--- src/rtl/core_pkg.sv ---
// Shared core definitions: default datapath widths, the NOP encoding and the
// ID/EX payload layout used by the pipeline registers.
package core_pkg;

    localparam int DEF_XLEN    = 32;
    localparam int DEF_RADDR_W = 5;

    localparam logic [31:0] NOP_INST = 32'h0000_0013;

    typedef struct packed {
        logic [DEF_XLEN-1:0]    inst;
        logic [DEF_XLEN-1:0]    inst_addr;
        logic [DEF_XLEN-1:0]    op1;
        logic [DEF_XLEN-1:0]    op2;
        logic [DEF_RADDR_W-1:0] rd_addr;
        logic                   reg_wen;
    } idex_payload_t;

    typedef enum logic [1:0] {
        ST_EMPTY = 2'd0,
        ST_BUSY  = 2'd1,
        ST_FULL  = 2'd2
    } skid_state_e;

endpackage

--- src/rtl/pipe_skid.sv ---
// Generic valid/ready pipeline register with an optional skid entry.
//   state    | meaning
//   ST_EMPTY | main empty, skid empty
//   ST_BUSY  | main full,  skid empty
//   ST_FULL  | main full,  skid full (only reachable with SKID=1)
module pipe_skid
    import core_pkg::*;
#(
    parameter int W    = 8,
    parameter bit SKID = 1'b1
) (
    input  logic         clk,
    input  logic         rst,
    input  logic         flush,
    input  logic         in_valid,
    output logic         in_ready,
    input  logic [W-1:0] in_data,
    output logic         out_valid,
    input  logic         out_ready,
    output logic [W-1:0] out_data
);

    skid_state_e  state, state_nxt;
    logic [W-1:0] main_q, skid_q;
    logic         accept, deliver;
    logic         load_main_in, load_main_skid, load_skid;

    assign out_valid = (state != ST_EMPTY);
    assign out_data  = main_q;
    assign accept    = in_valid && in_ready;
    assign deliver   = out_valid && out_ready;

    always_comb begin
        state_nxt      = state;
        load_main_in   = 1'b0;
        load_main_skid = 1'b0;
        load_skid      = 1'b0;
        case (state)
            ST_EMPTY: begin
                if (accept) begin
                    state_nxt    = ST_BUSY;
                    load_main_in = 1'b1;
                end
            end
            ST_BUSY: begin
                if (accept && deliver) begin
                    load_main_in = 1'b1;
                end else if (deliver) begin
                    state_nxt = ST_EMPTY;
                end else if (accept) begin
                    state_nxt = ST_FULL;
                    load_skid = 1'b1;
                end
            end
            ST_FULL: begin
                if (deliver) begin
                    state_nxt      = ST_BUSY;
                    load_main_skid = 1'b1;
                end
            end
            default: state_nxt = ST_EMPTY;
        endcase
        // Data loads may still fire under flush; the entries are invalid anyway.
        if (flush) begin
            state_nxt = ST_EMPTY;
        end
    end

    always_ff @(posedge clk) begin
        if (!rst) begin
            state <= ST_EMPTY;
        end else begin
            state <= state_nxt;
        end
    end

    always_ff @(posedge clk) begin
        if (load_main_in) begin
            main_q <= in_data;
        end else if (load_main_skid) begin
            main_q <= skid_q;
        end
        if (load_skid) begin
            skid_q <= in_data;
        end
    end

    generate
        if (SKID) begin : g_skid
            logic rdy_q;
            always_ff @(posedge clk) begin
                if (!rst) begin
                    rdy_q <= 1'b1;
                end else begin
                    rdy_q <= (state_nxt != ST_FULL);
                end
            end
            assign in_ready = rdy_q;
        end else begin : g_single
            assign in_ready = (state == ST_EMPTY) || out_ready;
        end
    endgenerate

endmodule

--- src/rtl/id_ex_stage.sv ---
// ID/EX pipeline register: packs the decoded payload through pipe_skid and
// presents a NOP with writeback disabled whenever no beat is valid.
module id_ex_stage
    import core_pkg::*;
#(
    parameter int XLEN    = DEF_XLEN,
    parameter int RADDR_W = DEF_RADDR_W,
    parameter bit SKID    = 1'b1
) (
    input  logic               clk,
    input  logic               rst,
    input  logic               flush,
    input  logic               in_valid,
    output logic               in_ready,
    input  logic [XLEN-1:0]    inst_i,
    input  logic [XLEN-1:0]    inst_addr_i,
    input  logic [XLEN-1:0]    op1_i,
    input  logic [XLEN-1:0]    op2_i,
    input  logic [RADDR_W-1:0] rd_addr_i,
    input  logic               reg_wen_i,
    output logic               out_valid,
    input  logic               out_ready,
    output logic [XLEN-1:0]    inst_o,
    output logic [XLEN-1:0]    inst_addr_o,
    output logic [XLEN-1:0]    op1_o,
    output logic [XLEN-1:0]    op2_o,
    output logic [RADDR_W-1:0] rd_addr_o,
    output logic               reg_wen_o
);

    // Same field order as idex_payload_t, but sized by this instance's parameters.
    typedef struct packed {
        logic [XLEN-1:0]    inst;
        logic [XLEN-1:0]    inst_addr;
        logic [XLEN-1:0]    op1;
        logic [XLEN-1:0]    op2;
        logic [RADDR_W-1:0] rd_addr;
        logic               reg_wen;
    } payload_t;

    payload_t in_p, out_p;

    assign in_p.inst      = inst_i;
    assign in_p.inst_addr = inst_addr_i;
    assign in_p.op1       = op1_i;
    assign in_p.op2       = op2_i;
    assign in_p.rd_addr   = rd_addr_i;
    assign in_p.reg_wen   = reg_wen_i;

    pipe_skid #(
        .W    ($bits(payload_t)),
        .SKID (SKID)
    ) u_pipe (
        .clk       (clk),
        .rst       (rst),
        .flush     (flush),
        .in_valid  (in_valid),
        .in_ready  (in_ready),
        .in_data   (in_p),
        .out_valid (out_valid),
        .out_ready (out_ready),
        .out_data  (out_p)
    );

    assign inst_o      = out_valid ? out_p.inst      : XLEN'(NOP_INST);
    assign inst_addr_o = out_valid ? out_p.inst_addr : '0;
    assign op1_o       = out_valid ? out_p.op1       : '0;
    assign op2_o       = out_valid ? out_p.op2       : '0;
    assign rd_addr_o   = out_valid ? out_p.rd_addr   : '0;
    assign reg_wen_o   = out_valid && out_p.reg_wen;

endmodule

--- config.mk ---
export PLATFORM = ihp-sg13g2
export DESIGN_NAME = id_ex_stage
export DESIGN_NICKNAME = d
export VERILOG_FILES = /design/src/rtl/core_pkg.sv /design/src/rtl/pipe_skid.sv /design/src/rtl/id_ex_stage.sv
export SDC_FILE = /design/constraint.sdc
export NUM_CORES = 1
export LEC_CHECK = 0
export BUFFER_PORTS_ARGS = -buffer_cell sg13g2_buf_2
export CELL_PAD_IN_SITES_DETAIL_PLACEMENT = 0
export CELL_PAD_IN_SITES_GLOBAL_PLACEMENT = 1
export CORE_ASPECT_RATIO = 1.75
export CORE_UTILIZATION = 40
export DETAILED_ROUTE_END_ITERATION = 6
export PLACE_DENSITY = 0.7
export SLEW_MARGIN = 25
export SYNTH_ARGS = -nofsm -noshare
export SYNTH_HDL_FRONTEND = slang
export SYNTH_SLANG_ARGS = --single-unit
--- constraint.sdc ---
create_clock -name clk -period 1.3 [get_ports clk]
set_clock_uncertainty 0.05 [all_clocks]
set_input_delay 0.195 -clock clk [delete_from_list [all_inputs] [get_ports clk]]
set_output_delay 0.195 -clock clk [all_outputs]
set_load 0.03 [all_outputs]
==> results of run 1 <==
worst max-delay path by stage:
| stage | cells past startpoint | to |
|---|---|---|
| floorplan | 6 | u_pipe.skid_q[100] |
| global route | 7 | inst_addr_o[18] |
| CTS | 6 | inst_addr_o[30] |
| global placement | 8 | u_pipe.out_data[20] |
| finish | 7 | op1_o[5] |
| detailed placement | 8 | u_pipe.skid_q[120] |
layer usage:
layer   vias up  GRT usage  routed length [µm]
Metal5        -          0                   0
Metal4        0          0                  35
Metal3       16     0.1323               21370
Metal2     3348     0.1705               22960
Metal1     4425          -                   -
layout by cell type, fill, tap and decap left out, drive strengths merged, types with 2 or more instances in the layout:
| master | count |
|---|---|
| tiehi | 271 |
| nand2b | 4 |
| nor3 | 2 |
| nand2 | 4 |
| and2 | 131 |
| mux2 | 403 |
| buf | 468 |
| inv | 3 |
| dfrbpq | 271 |
| nor2 | 4 |
report_power, final:
part | internal [mW] | switching [mW] | total, mW
logic | 1.87 | 0.946 | 2.81
clock network | 5.48 | 2.58 | 8.06
registers | 13.2 | 0.541 | 13.8
repair_timing:
item                       in CTS  in global routing
pin swaps                       5                  8
setup endpoints to repair     159                334
hold endpoints to repair        1                  0
hold buffers                    1                  0
setup buffers                   9                 23
resized for setup             121                233
stage by stage:
step | power [mW] | hold slack (ns) | TNS (ns)
global route | 25.47 | 0.01549 | -12.11
floorplan | 15.41 | 0.2489 | 0
CTS | 24.51 | 0.02526 | -2.325
detailed placement | 16.22 | 0.2595 | -5.004
global placement | 16.16 | 0.2583 | 0
finish | 24.66 | 0.07293 | 0
critical path, stage by stage (launching register included):
cell and delay (ns):
dfrbpq_2 0.19, inv_2 0.04, nand2_2 0.09, buf_4 0.10
buf_16 0.09, buf_8 0.09, and2_2 0.10, buf_8 0.08
state kept, by name, indices dropped and copies added (netlist names):
| name | count |
|---|---|
| u_pipe.state | 2 |
| u_pipe.out_data | 134 |
| u_pipe.in_ready | 1 |
| u_pipe.skid_q | 134 |
cells by family after synthesis:
| group | count (synthesis) | synth area share |
|---|---|---|
| buffers and inverters | 63 | 0.05251 |
| DFF | 271 | 0.5726 |
| and+or+nand+nor | 148 | 0.05806 |
| other | 1 | 0.0003130 |
| muxes | 403 | 0.3157 |
| AOI/OAI and AO/OA | 2 | 0.0008592 |
layout make-up:
class	count	share of cell area
flip-flops and latches	271	0.3966
clock inverters	1	0.0001625
clock buffers	49	0.06637
tie cells	271	0.05873
multi-input cells	553	0.2607
repair buffers	420	0.2169
inverters	2	0.0005418
==> flow_summary.toml, run 1 <==
[placed_design]
hpwl_um = 33850
placed_area_um2 = 28100
place_inst = 1484
place_congestion = 0.5593
place_ws_ns = -0.2714
port_buffers = 274

[sta]
final_max_slew_viol_count = 0
worst_slack_ns = 0.003895
relSlewSlack = 0.9503
rsz0062_at_grt = "true"
layout_worst_path_cycle_share = 0.9970
min_period_ns = 1.296
drv_fanout = 0
tightest_slew_ns = 0.1246
fmax_mhz = 771.5
setup_viol = 0
hold_violations = 0

[critical_path]
crit_required_ns = 1.05
worst-endpoint-arrival_ns = 1.05
crit-reg2reg-launch = "u_pipe.state[1]"
worst-r2r-setup-slack_ns = 0.05
crit_path_start_kind = "flop"
crit_fanout = 8
crit_path_start = "u_pipe.state[1]"
r2r_cells = 8
r2r-end = "u_pipe.out_data[94]"
crit_type = "flop to primary output"
critical_path.endpoint_type = "primary output"

[clock_network]
worst_skew_pair.late_latency_ns = 0.27
clock_sinks = 271
cts_tree = "done"
htreeDepth = 3
clock_path_buffers = 3
clk_pin_slew_ns = 0.02
cts-root-buf = "buf_16"
cts_buffers = 43

[drt]
via_per_inst = 4.971
drt_iter0_markers = 188
drt_first_pass_iters = 4
wl_per_cell_um = 28.31
detail-route-antenna-nets = 0
drc = 0
dr_total_vias = 7789
wl_um = 44360

[logic_synthesis]
yosysWarnings = 1
synth-seq-area-share = 0.5726
syn-instance-count = 888
synthFlopType = "dfrbpq_1"
synth_top_cells_by_count = "mux2_1 (399), dfrbpq_1 (271), and2_1 (131)"
synth_seq_cells = 271
synth_top_area_share = 0.5726
synth_top_cell_by_area = "dfrbpq_1"
synth.most_common_cell = "mux2_1"
synth.avg_cell_area_um2 = 26.11
synth_cell_types = 22
synth_area_um2 = 23190
synth_area_leaders = "dfrbpq_1 (57%), mux2_1 (31%), and2_1 (5.1%)"

[floorplanning]
floorplan.initialDensity = 0.4073
ioPinCount = 275
num_rows = 83
die_h_um = 353.5
dieArea_um2 = 76710
fp.dieW_um = 217.0
coreArea_um2 = 56930
n_tap_cell = 0

[layout]
layout-drive-gt1-share = 0.3006
multi_input_area_um2 = 8729
final_cell_area_um2 = 33490
register_area_um2 = 13280
fin_cells = 1567
nets = 1701
nFillCells = 2825
diodes = 0
syn_to_final_growth_pct = 44.42
final_core_util = 0.5883

[power]
ir_worst_vdd_uv = 11400
p_per_area_nw_per_um2 = 736.5
p_leak_nw = 1810

[global_route]
gr-total-overflow = 0
grt_antenna_before_repair = 0
grt_pass1_wl_um = 65420
grt_max_degree = 9
track_usage = 0.07490
grt_pass1_vias = 8976

[run]
drv_cap = 0

[min_path]
worstHoldStart = "op1_i[8]"
whs_path_depth = 2
hold_path_class = "primary input to flop"
hold_end = "u_pipe.skid_q[46]"

[status]
outcome = "finished, final reports clean"
No activity file was read; power rests on OpenSTA's default activity.
==> inputs of run 2 (changes only) <==
--- a/config.mk
+++ b/config.mk
@@ -12,6 +12,7 @@
 export CORE_UTILIZATION = 40
 export DETAILED_ROUTE_END_ITERATION = 6
 export PLACE_DENSITY = 0.7
+export REMOVE_ABC_BUFFERS = 1
 export SLEW_MARGIN = 25
 export SYNTH_ARGS = -nofsm -noshare
 export SYNTH_HDL_FRONTEND = slang
==> constraint.sdc (replaced) <==
create_clock -name clk -period 1.5 [get_ports clk]
set_clock_uncertainty 0.05 [all_clocks]
set_input_delay 0.225 -clock clk [delete_from_list [all_inputs] [get_ports clk]]
set_output_delay 0.225 -clock clk [all_outputs]
set_load 0.03 [all_outputs]
==> run 2 against run 1 <==
Via count decreased by 0.98%. Worst setup slack improved by 0.12 ns. Critical path depth unchanged. Critical path type unchanged. Clock-buffer cell count unchanged.
==> flow_summary.toml, run 2 (same netlist as run 1, synthesis figures left out) <==
[status]
outcome = "finished, final reports clean"

[clock_network]
clk_pin_slew_ns = 0.02
hold_buffers = 0
clock_path_buffers = 3
clock_sinks = 271
cts-root-buf = "buf_16"
cts_tree = "done"
postCtsSetupBuffers = 0
htreeDepth = 3
cts_buffers = 43
worst_skew_pair.late_latency_ns = 0.27

[power]
internal_power_mw = 17.49
pwr-share-clk = 0.333
p_seq_frac = 0.570
p_sw_mw = 3.440
p_leak_nw = 1900
ir_worst_vdd_uv = 9388
pwr-share-comb = 0.097
switching_share = 0.1643
p_per_area_nw_per_um2 = 694.0

[placed_design]
place_congestion = 0.5327
hpwl_um = 34370
place_ws_ns = 0.1277
port_buffers = 274
placed_area_um2 = 27670

[sta]
final_max_slew_viol_count = 0
rsz0062_at_grt = "false"
relSlewSlack = 0.9159
hold_violations = 0
fmax_mhz = 729.2
worst_slack_ns = 0.1287
layout_worst_path_cycle_share = 0.9142
min_period_ns = 1.371
setup_viol = 0
drv_fanout = 0
tightest_slew_ns = 0.2110

[drt]
drt_iter0_markers = 171
via_per_inst = 5.041
wl_um = 43300
wl_per_cell_um = 28.30
drt_first_pass_iters = 4
dr_total_vias = 7713
drc = 0
detail-route-antenna-nets = 0

[floorplanning]
num_rows = 83
ioPinCount = 275
die_h_um = 353.5
coreArea_um2 = 56930
fp.dieW_um = 217.0
n_tap_cell = 0
dieArea_um2 = 76710
floorplan.initialDensity = 0.4073

[layout]
layout-drive-gt1-share = 0.2686
register_area_um2 = 13280
multi_input_area_um2 = 8691
nFillCells = 3095
syn_to_final_growth_pct = 30.10
final_cell_mix = "mux2_1 (399), buf_2 (293), tiehi (271)"
final_core_util = 0.5299
final_cell_area_um2 = 30160
layout_commonest_cell = "mux2_1"
nets = 1664
diodes = 0

[critical_path]
crit_path_start_kind = "flop"
worst-endpoint-arrival_ns = 1.10
crit_required_ns = 1.22
critical_path.endpoint_type = "primary output"
r2r_cells = 6
crit_fanout = 8
crit_type = "flop to primary output"

[global_route]
grt_pass1_vias = 9100
grt_max_degree = 9
gr-total-overflow = 0
grt_antenna_before_repair = 0
grt_pass1_wl_um = 65800
track_usage = 0.07519

[min_path]
hold_path_class = "primary input to flop"
whs_path_depth = 2

[run]
drv_cap = 0
## run 2: cell count changes in the layout (fill, tap and decap cells not counted), sizes merged
cell	change
buf	-36
dlygate4sd3	-1
## run 2: worst paths after layout
| check | start | endpoint | slack [ns] |
|---|---|---|---|
| worst min-delay path | out_ready | u_pipe.state[1] | 0.08 |
| worst max register to register | u_pipe.state[1] | u_pipe.skid_q[106] | 0.24 |
| worst max-delay path | u_pipe.state[0] | op2_o[27] | 0.13 |
| worst min register to register | u_pipe.skid_q[65] | u_pipe.skid_q[65] | 0.26 |
## run 2: cell type report
cell class / count / area share
tie: 271 / 0.06520
multi-input combinational: 553 / 0.2881
inverter: 2 / 0.0004211
sequential: 271 / 0.4402
timing repair buffer: 383 / 0.1322
clock buffer: 49 / 0.07368
clock inverter: 1 / 0.0001805
## run 2: worst max-delay path, stage by stage, from the launching register on
cell	delay (ns)
dfrbpq_2	0.19
inv_2	0.06
nand2_2	0.04
buf_8	0.10
buf_8	0.10
buf_8	0.09
and2_1	0.12
buf_4	0.12
## run 2: layer usage
layer / global-route usage / vias up / wire length [µm]
Metal1: - / 4342 / -
Metal2: 0.1683 / 3349 / 21590
Metal3: 0.1350 / 22 / 21560
Metal4: 0 / 0 / 150
Metal5: 0 / - / 0
## run 2: power by group through the flow
stage / Clock (mW) / Combinational [mW] / Sequential (mW)
CTS: 7.10 / 2.03 / 11.9
floorplan: 0 / 1.64 / 11.8
global route: 7.38 / 2.22 / 12.0
finish: 6.98 / 2.03 / 11.9
global placement: 0 / 1.96 / 12.0
detailed placement: 0 / 1.99 / 12.0
## run 2: per-stage QoR
stage	TNS [ns]	total power, mW	hold slack (ns)	instances
after floorplan	-995.74	13.45	0.2337	1097
after global placement	0	13.95	0.2579	1480
after detailed placement	0	14.01	0.2595	1480
after CTS	0	21.08	0.03585	1530
after global routing	0	21.65	0.03207	1530
final	0	20.93	0.08069	1530
## run 2: what timing repair did
| item | 4_1_cts | 5_1_grt |
|---|---|---|
| endpoints found under the hold margin | 0 | 0 |
| gates resized for setup | 21 | 30 |
| endpoints found under the setup margin | 104 | 95 |
==> inputs of run 3 (changes only) <==
--- a/config.mk
+++ b/config.mk
@@ -5,13 +5,14 @@
 export SDC_FILE = /design/constraint.sdc
 export NUM_CORES = 1
 export LEC_CHECK = 0
+export ABC_AREA = 1
 export BUFFER_PORTS_ARGS = -buffer_cell sg13g2_buf_2
 export CELL_PAD_IN_SITES_DETAIL_PLACEMENT = 0
 export CELL_PAD_IN_SITES_GLOBAL_PLACEMENT = 1
 export CORE_ASPECT_RATIO = 1.75
 export CORE_UTILIZATION = 40
 export DETAILED_ROUTE_END_ITERATION = 6
-export PLACE_DENSITY = 0.7
+export PLACE_DENSITY = 0.73
 export REMOVE_ABC_BUFFERS = 1
 export SLEW_MARGIN = 25
 export SYNTH_ARGS = -nofsm -noshare
==> run 3 against run 2 <==
Final area grew 9.4%. Sequential cell count is the same. Clock-buffer cell count is the same. Clock power grew 0.7%. Combinational power shrank 4%. First-iteration DRC count grew 110%. Register-to-register slack lost 0.10 ns. Sequential share of layout area shrank 3.8 points. Power shrank 1.1%. Largest cell class unchanged.
==> flow_summary.toml, run 3 <==
[status]
outcome = "finished, final reports clean"

[clock_network]
clock_path_buffers = 3
cts_tree = "done"
clk_pin_slew_ns = 0.03
hold_buffers = 0
cts-root-buf = "buf_16"
htreeDepth = 3
cts_buffers = 43
clock_sinks = 271
worst_skew_pair.late_latency_ns = 0.27
postCtsSetupBuffers = 0

[placed_design]
hpwl_um = 43160
port_buffers = 274
placed_area_um2 = 30730
place_inst = 2269
place_congestion = 0.5214

[sta]
relSlewSlack = 0.9106
drv_fanout = 0
tightest_slew_ns = 0.2241
setup_viol = 0
rsz0062_at_grt = "false"
final_max_slew_viol_count = 0
hold_violations = 0
layout_worst_path_cycle_share = 0.9149
holdWs_ns = 0.08694
fmax_mhz = 728.7
min_period_ns = 1.372

[floorplanning]
num_rows = 89
n_tap_cell = 0
ioPinCount = 275
dieArea_um2 = 85640
floorplan.initialDensity = 0.4042
coreArea_um2 = 65080
fp.dieW_um = 228.8
die_h_um = 374.2

[critical_path]
crit_required_ns = 1.22
critical_path.endpoint_type = "primary output"
crit_path_start = "u_pipe.state[0]"
r2r_cells = 9
crit_path_start_kind = "flop"
cpPeakStageDelay_ns = 0.20
crit_type = "flop to primary output"
crit_fanout = 8
crit-reg2reg-launch = "u_pipe.state[1]"
cp_common_cell = "buf_2"
crit_chain = "nor2_2 > buf_8 > buf_2 > buf_4 > nor2b_1 > buf_2"
worst-endpoint-arrival_ns = 1.10
cp_slowest_cell = "dfrbpq_2"

[logic_synthesis]
synth_area_leaders = "dfrbpq_1 (50%), nand3_1 (9.3%), nor2b_1 (8.6%)"
synth_comb_area_leader = "simple AND/OR/NAND/NOR gates"
synth_top_area_share = 0.5047
synth.avg_cell_area_um2 = 16.24
synthSimpleGateAreaFrac = 0.3417
synth.most_common_cell = "dfrbpq_1"
synth_top_cells_by_count = "dfrbpq_1 (271), nand3_1 (269), nor2b_1 (249)"
yosysWarnings = 1
synth_cell_types = 20
synth_area_um2 = 26300
synth-seq-area-share = 0.5047
syn-instance-count = 1620
synth_xor_area_frac = 0
muxShareOfSynthArea = 0
synthFlopType = "dfrbpq_1"
synth_compound_area_frac = 0.04656
synth_seq_cells = 271
synth_top_cell_by_area = "dfrbpq_1"

[run]
drv_cap = 0

[drt]
drt_iter0_markers = 352
drc = 0
dr_total_vias = 11340
detail-route-antenna-nets = 0
wl_per_cell_um = 22.82
via_per_inst = 4.889
wl_um = 52910
drt_first_pass_iters = 4

[layout]
nets = 2453
layout-drive-gt1-share = 0.2695
syn_to_final_growth_pct = 25.48
final_cell_mix = "buf_2 (308), tiehi (271), nand3_1 (269), dfrbpq_1 (269), nor2b_1 (249)"
fin_cells = 2319
register_area_um2 = 13280
diodes = 0
nFillCells = 3897
layout_commonest_cell = "buf_2"
final_cell_area_um2 = 33010
multi_input_area_um2 = 10220

[global_route]
grt_max_degree = 9
grt_antenna_before_repair = 0
grt_pass1_wl_um = 80880
gr-total-overflow = 0
grt_pass1_vias = 12180
track_usage = 0.08055

[min_path]
hold_path_class = "primary input to flop"
worstHoldStart = "op2_i[25]"
whs_path_depth = 3

[power]
ir_worst_vdd_uv = 22120
p_leak_nw = 2194
p_per_area_nw_per_um2 = 627.1
finalPower_mw = 20.70
run 3: changes by cell type in the layout (fill, tap and decap cells not counted), sizes merged:
cell,before,now
nand2b,4,3
a22oi,1,0
and2,131,0
buf,432,548
mux2,403,0
or3,1,0
nor3,2,0
o21ai,0,134
nand2,4,273
nor2b,1,402
inv,3,142
nand3,0,269
run 3: path summary, 6_finish.rpt:
kind	endpoint	slack [ns]
max reg2reg	u_pipe.out_data[48]	0.14
min	u_pipe.skid_q[31]	0.09
max	inst_o[7]	0.13
min reg2reg	u_pipe.skid_q[123]	0.24
run 3: worst max-delay path: cells and delay by family (launching register included):
kind | cells | cell delay, ns
buffers and inverters | 4 | 0.48
DFF | 1 | 0.20
and+or+nand+nor | 2 | 0.15
run 3: power by group:
group	internal, mW	total [mW]	switching, mW
Sequential	11.3	11.7	0.422
Combinational	0.941	1.94	1.00
Clock	4.75	7.03	2.28
Total	17.0	20.7	3.70
run 3: cell type report:
class                           instances  area share
Multi-Input combinational cell       1087      0.3095
Inverter                              141     0.02342
Timing Repair Buffer                  499      0.1377
Clock buffer                           49     0.06734
Tie cell                              271     0.05959
Clock inverter                          1   0.0001649
Sequential cell                       271      0.4023
run 3: routing by layer:
metal	wire length (µm)	vias up	GRT usage
Metal3	24300	59	0.1355
Metal5	0	-	0
Metal1	-	6462	-
Metal4	210	0	0
Metal2	28400	4816	0.1911
run 3: cells by family (layout without fill, tap and decap cells):
logic type	after synthesis	count (layout)
AND/OR/NAND/NOR	952	952
AO/OA/AOI/OAI	135	135
flip-flops	271	271
buffers and inverters	261	690
other	1	271
run 3: per-stage QoR:
stage	TNS, ns	util	setup slack [ns]
2_1_floorplan	-945.90	-	-3.032
3_5_place_dp	0	0.4721	0.02335
5_1_grt	0	0.5072	0.005438
3_3_place_gp	0	0.4720	0.1808
6_report	0	0.5072	0.1276
4_1_cts	0	0.5067	0.005233
run 3: timing repair:
action / in CTS / in global routing
setup endpoints to repair: 80 / 63
pin swaps: 0 / 1
resized for setup: 8 / 8
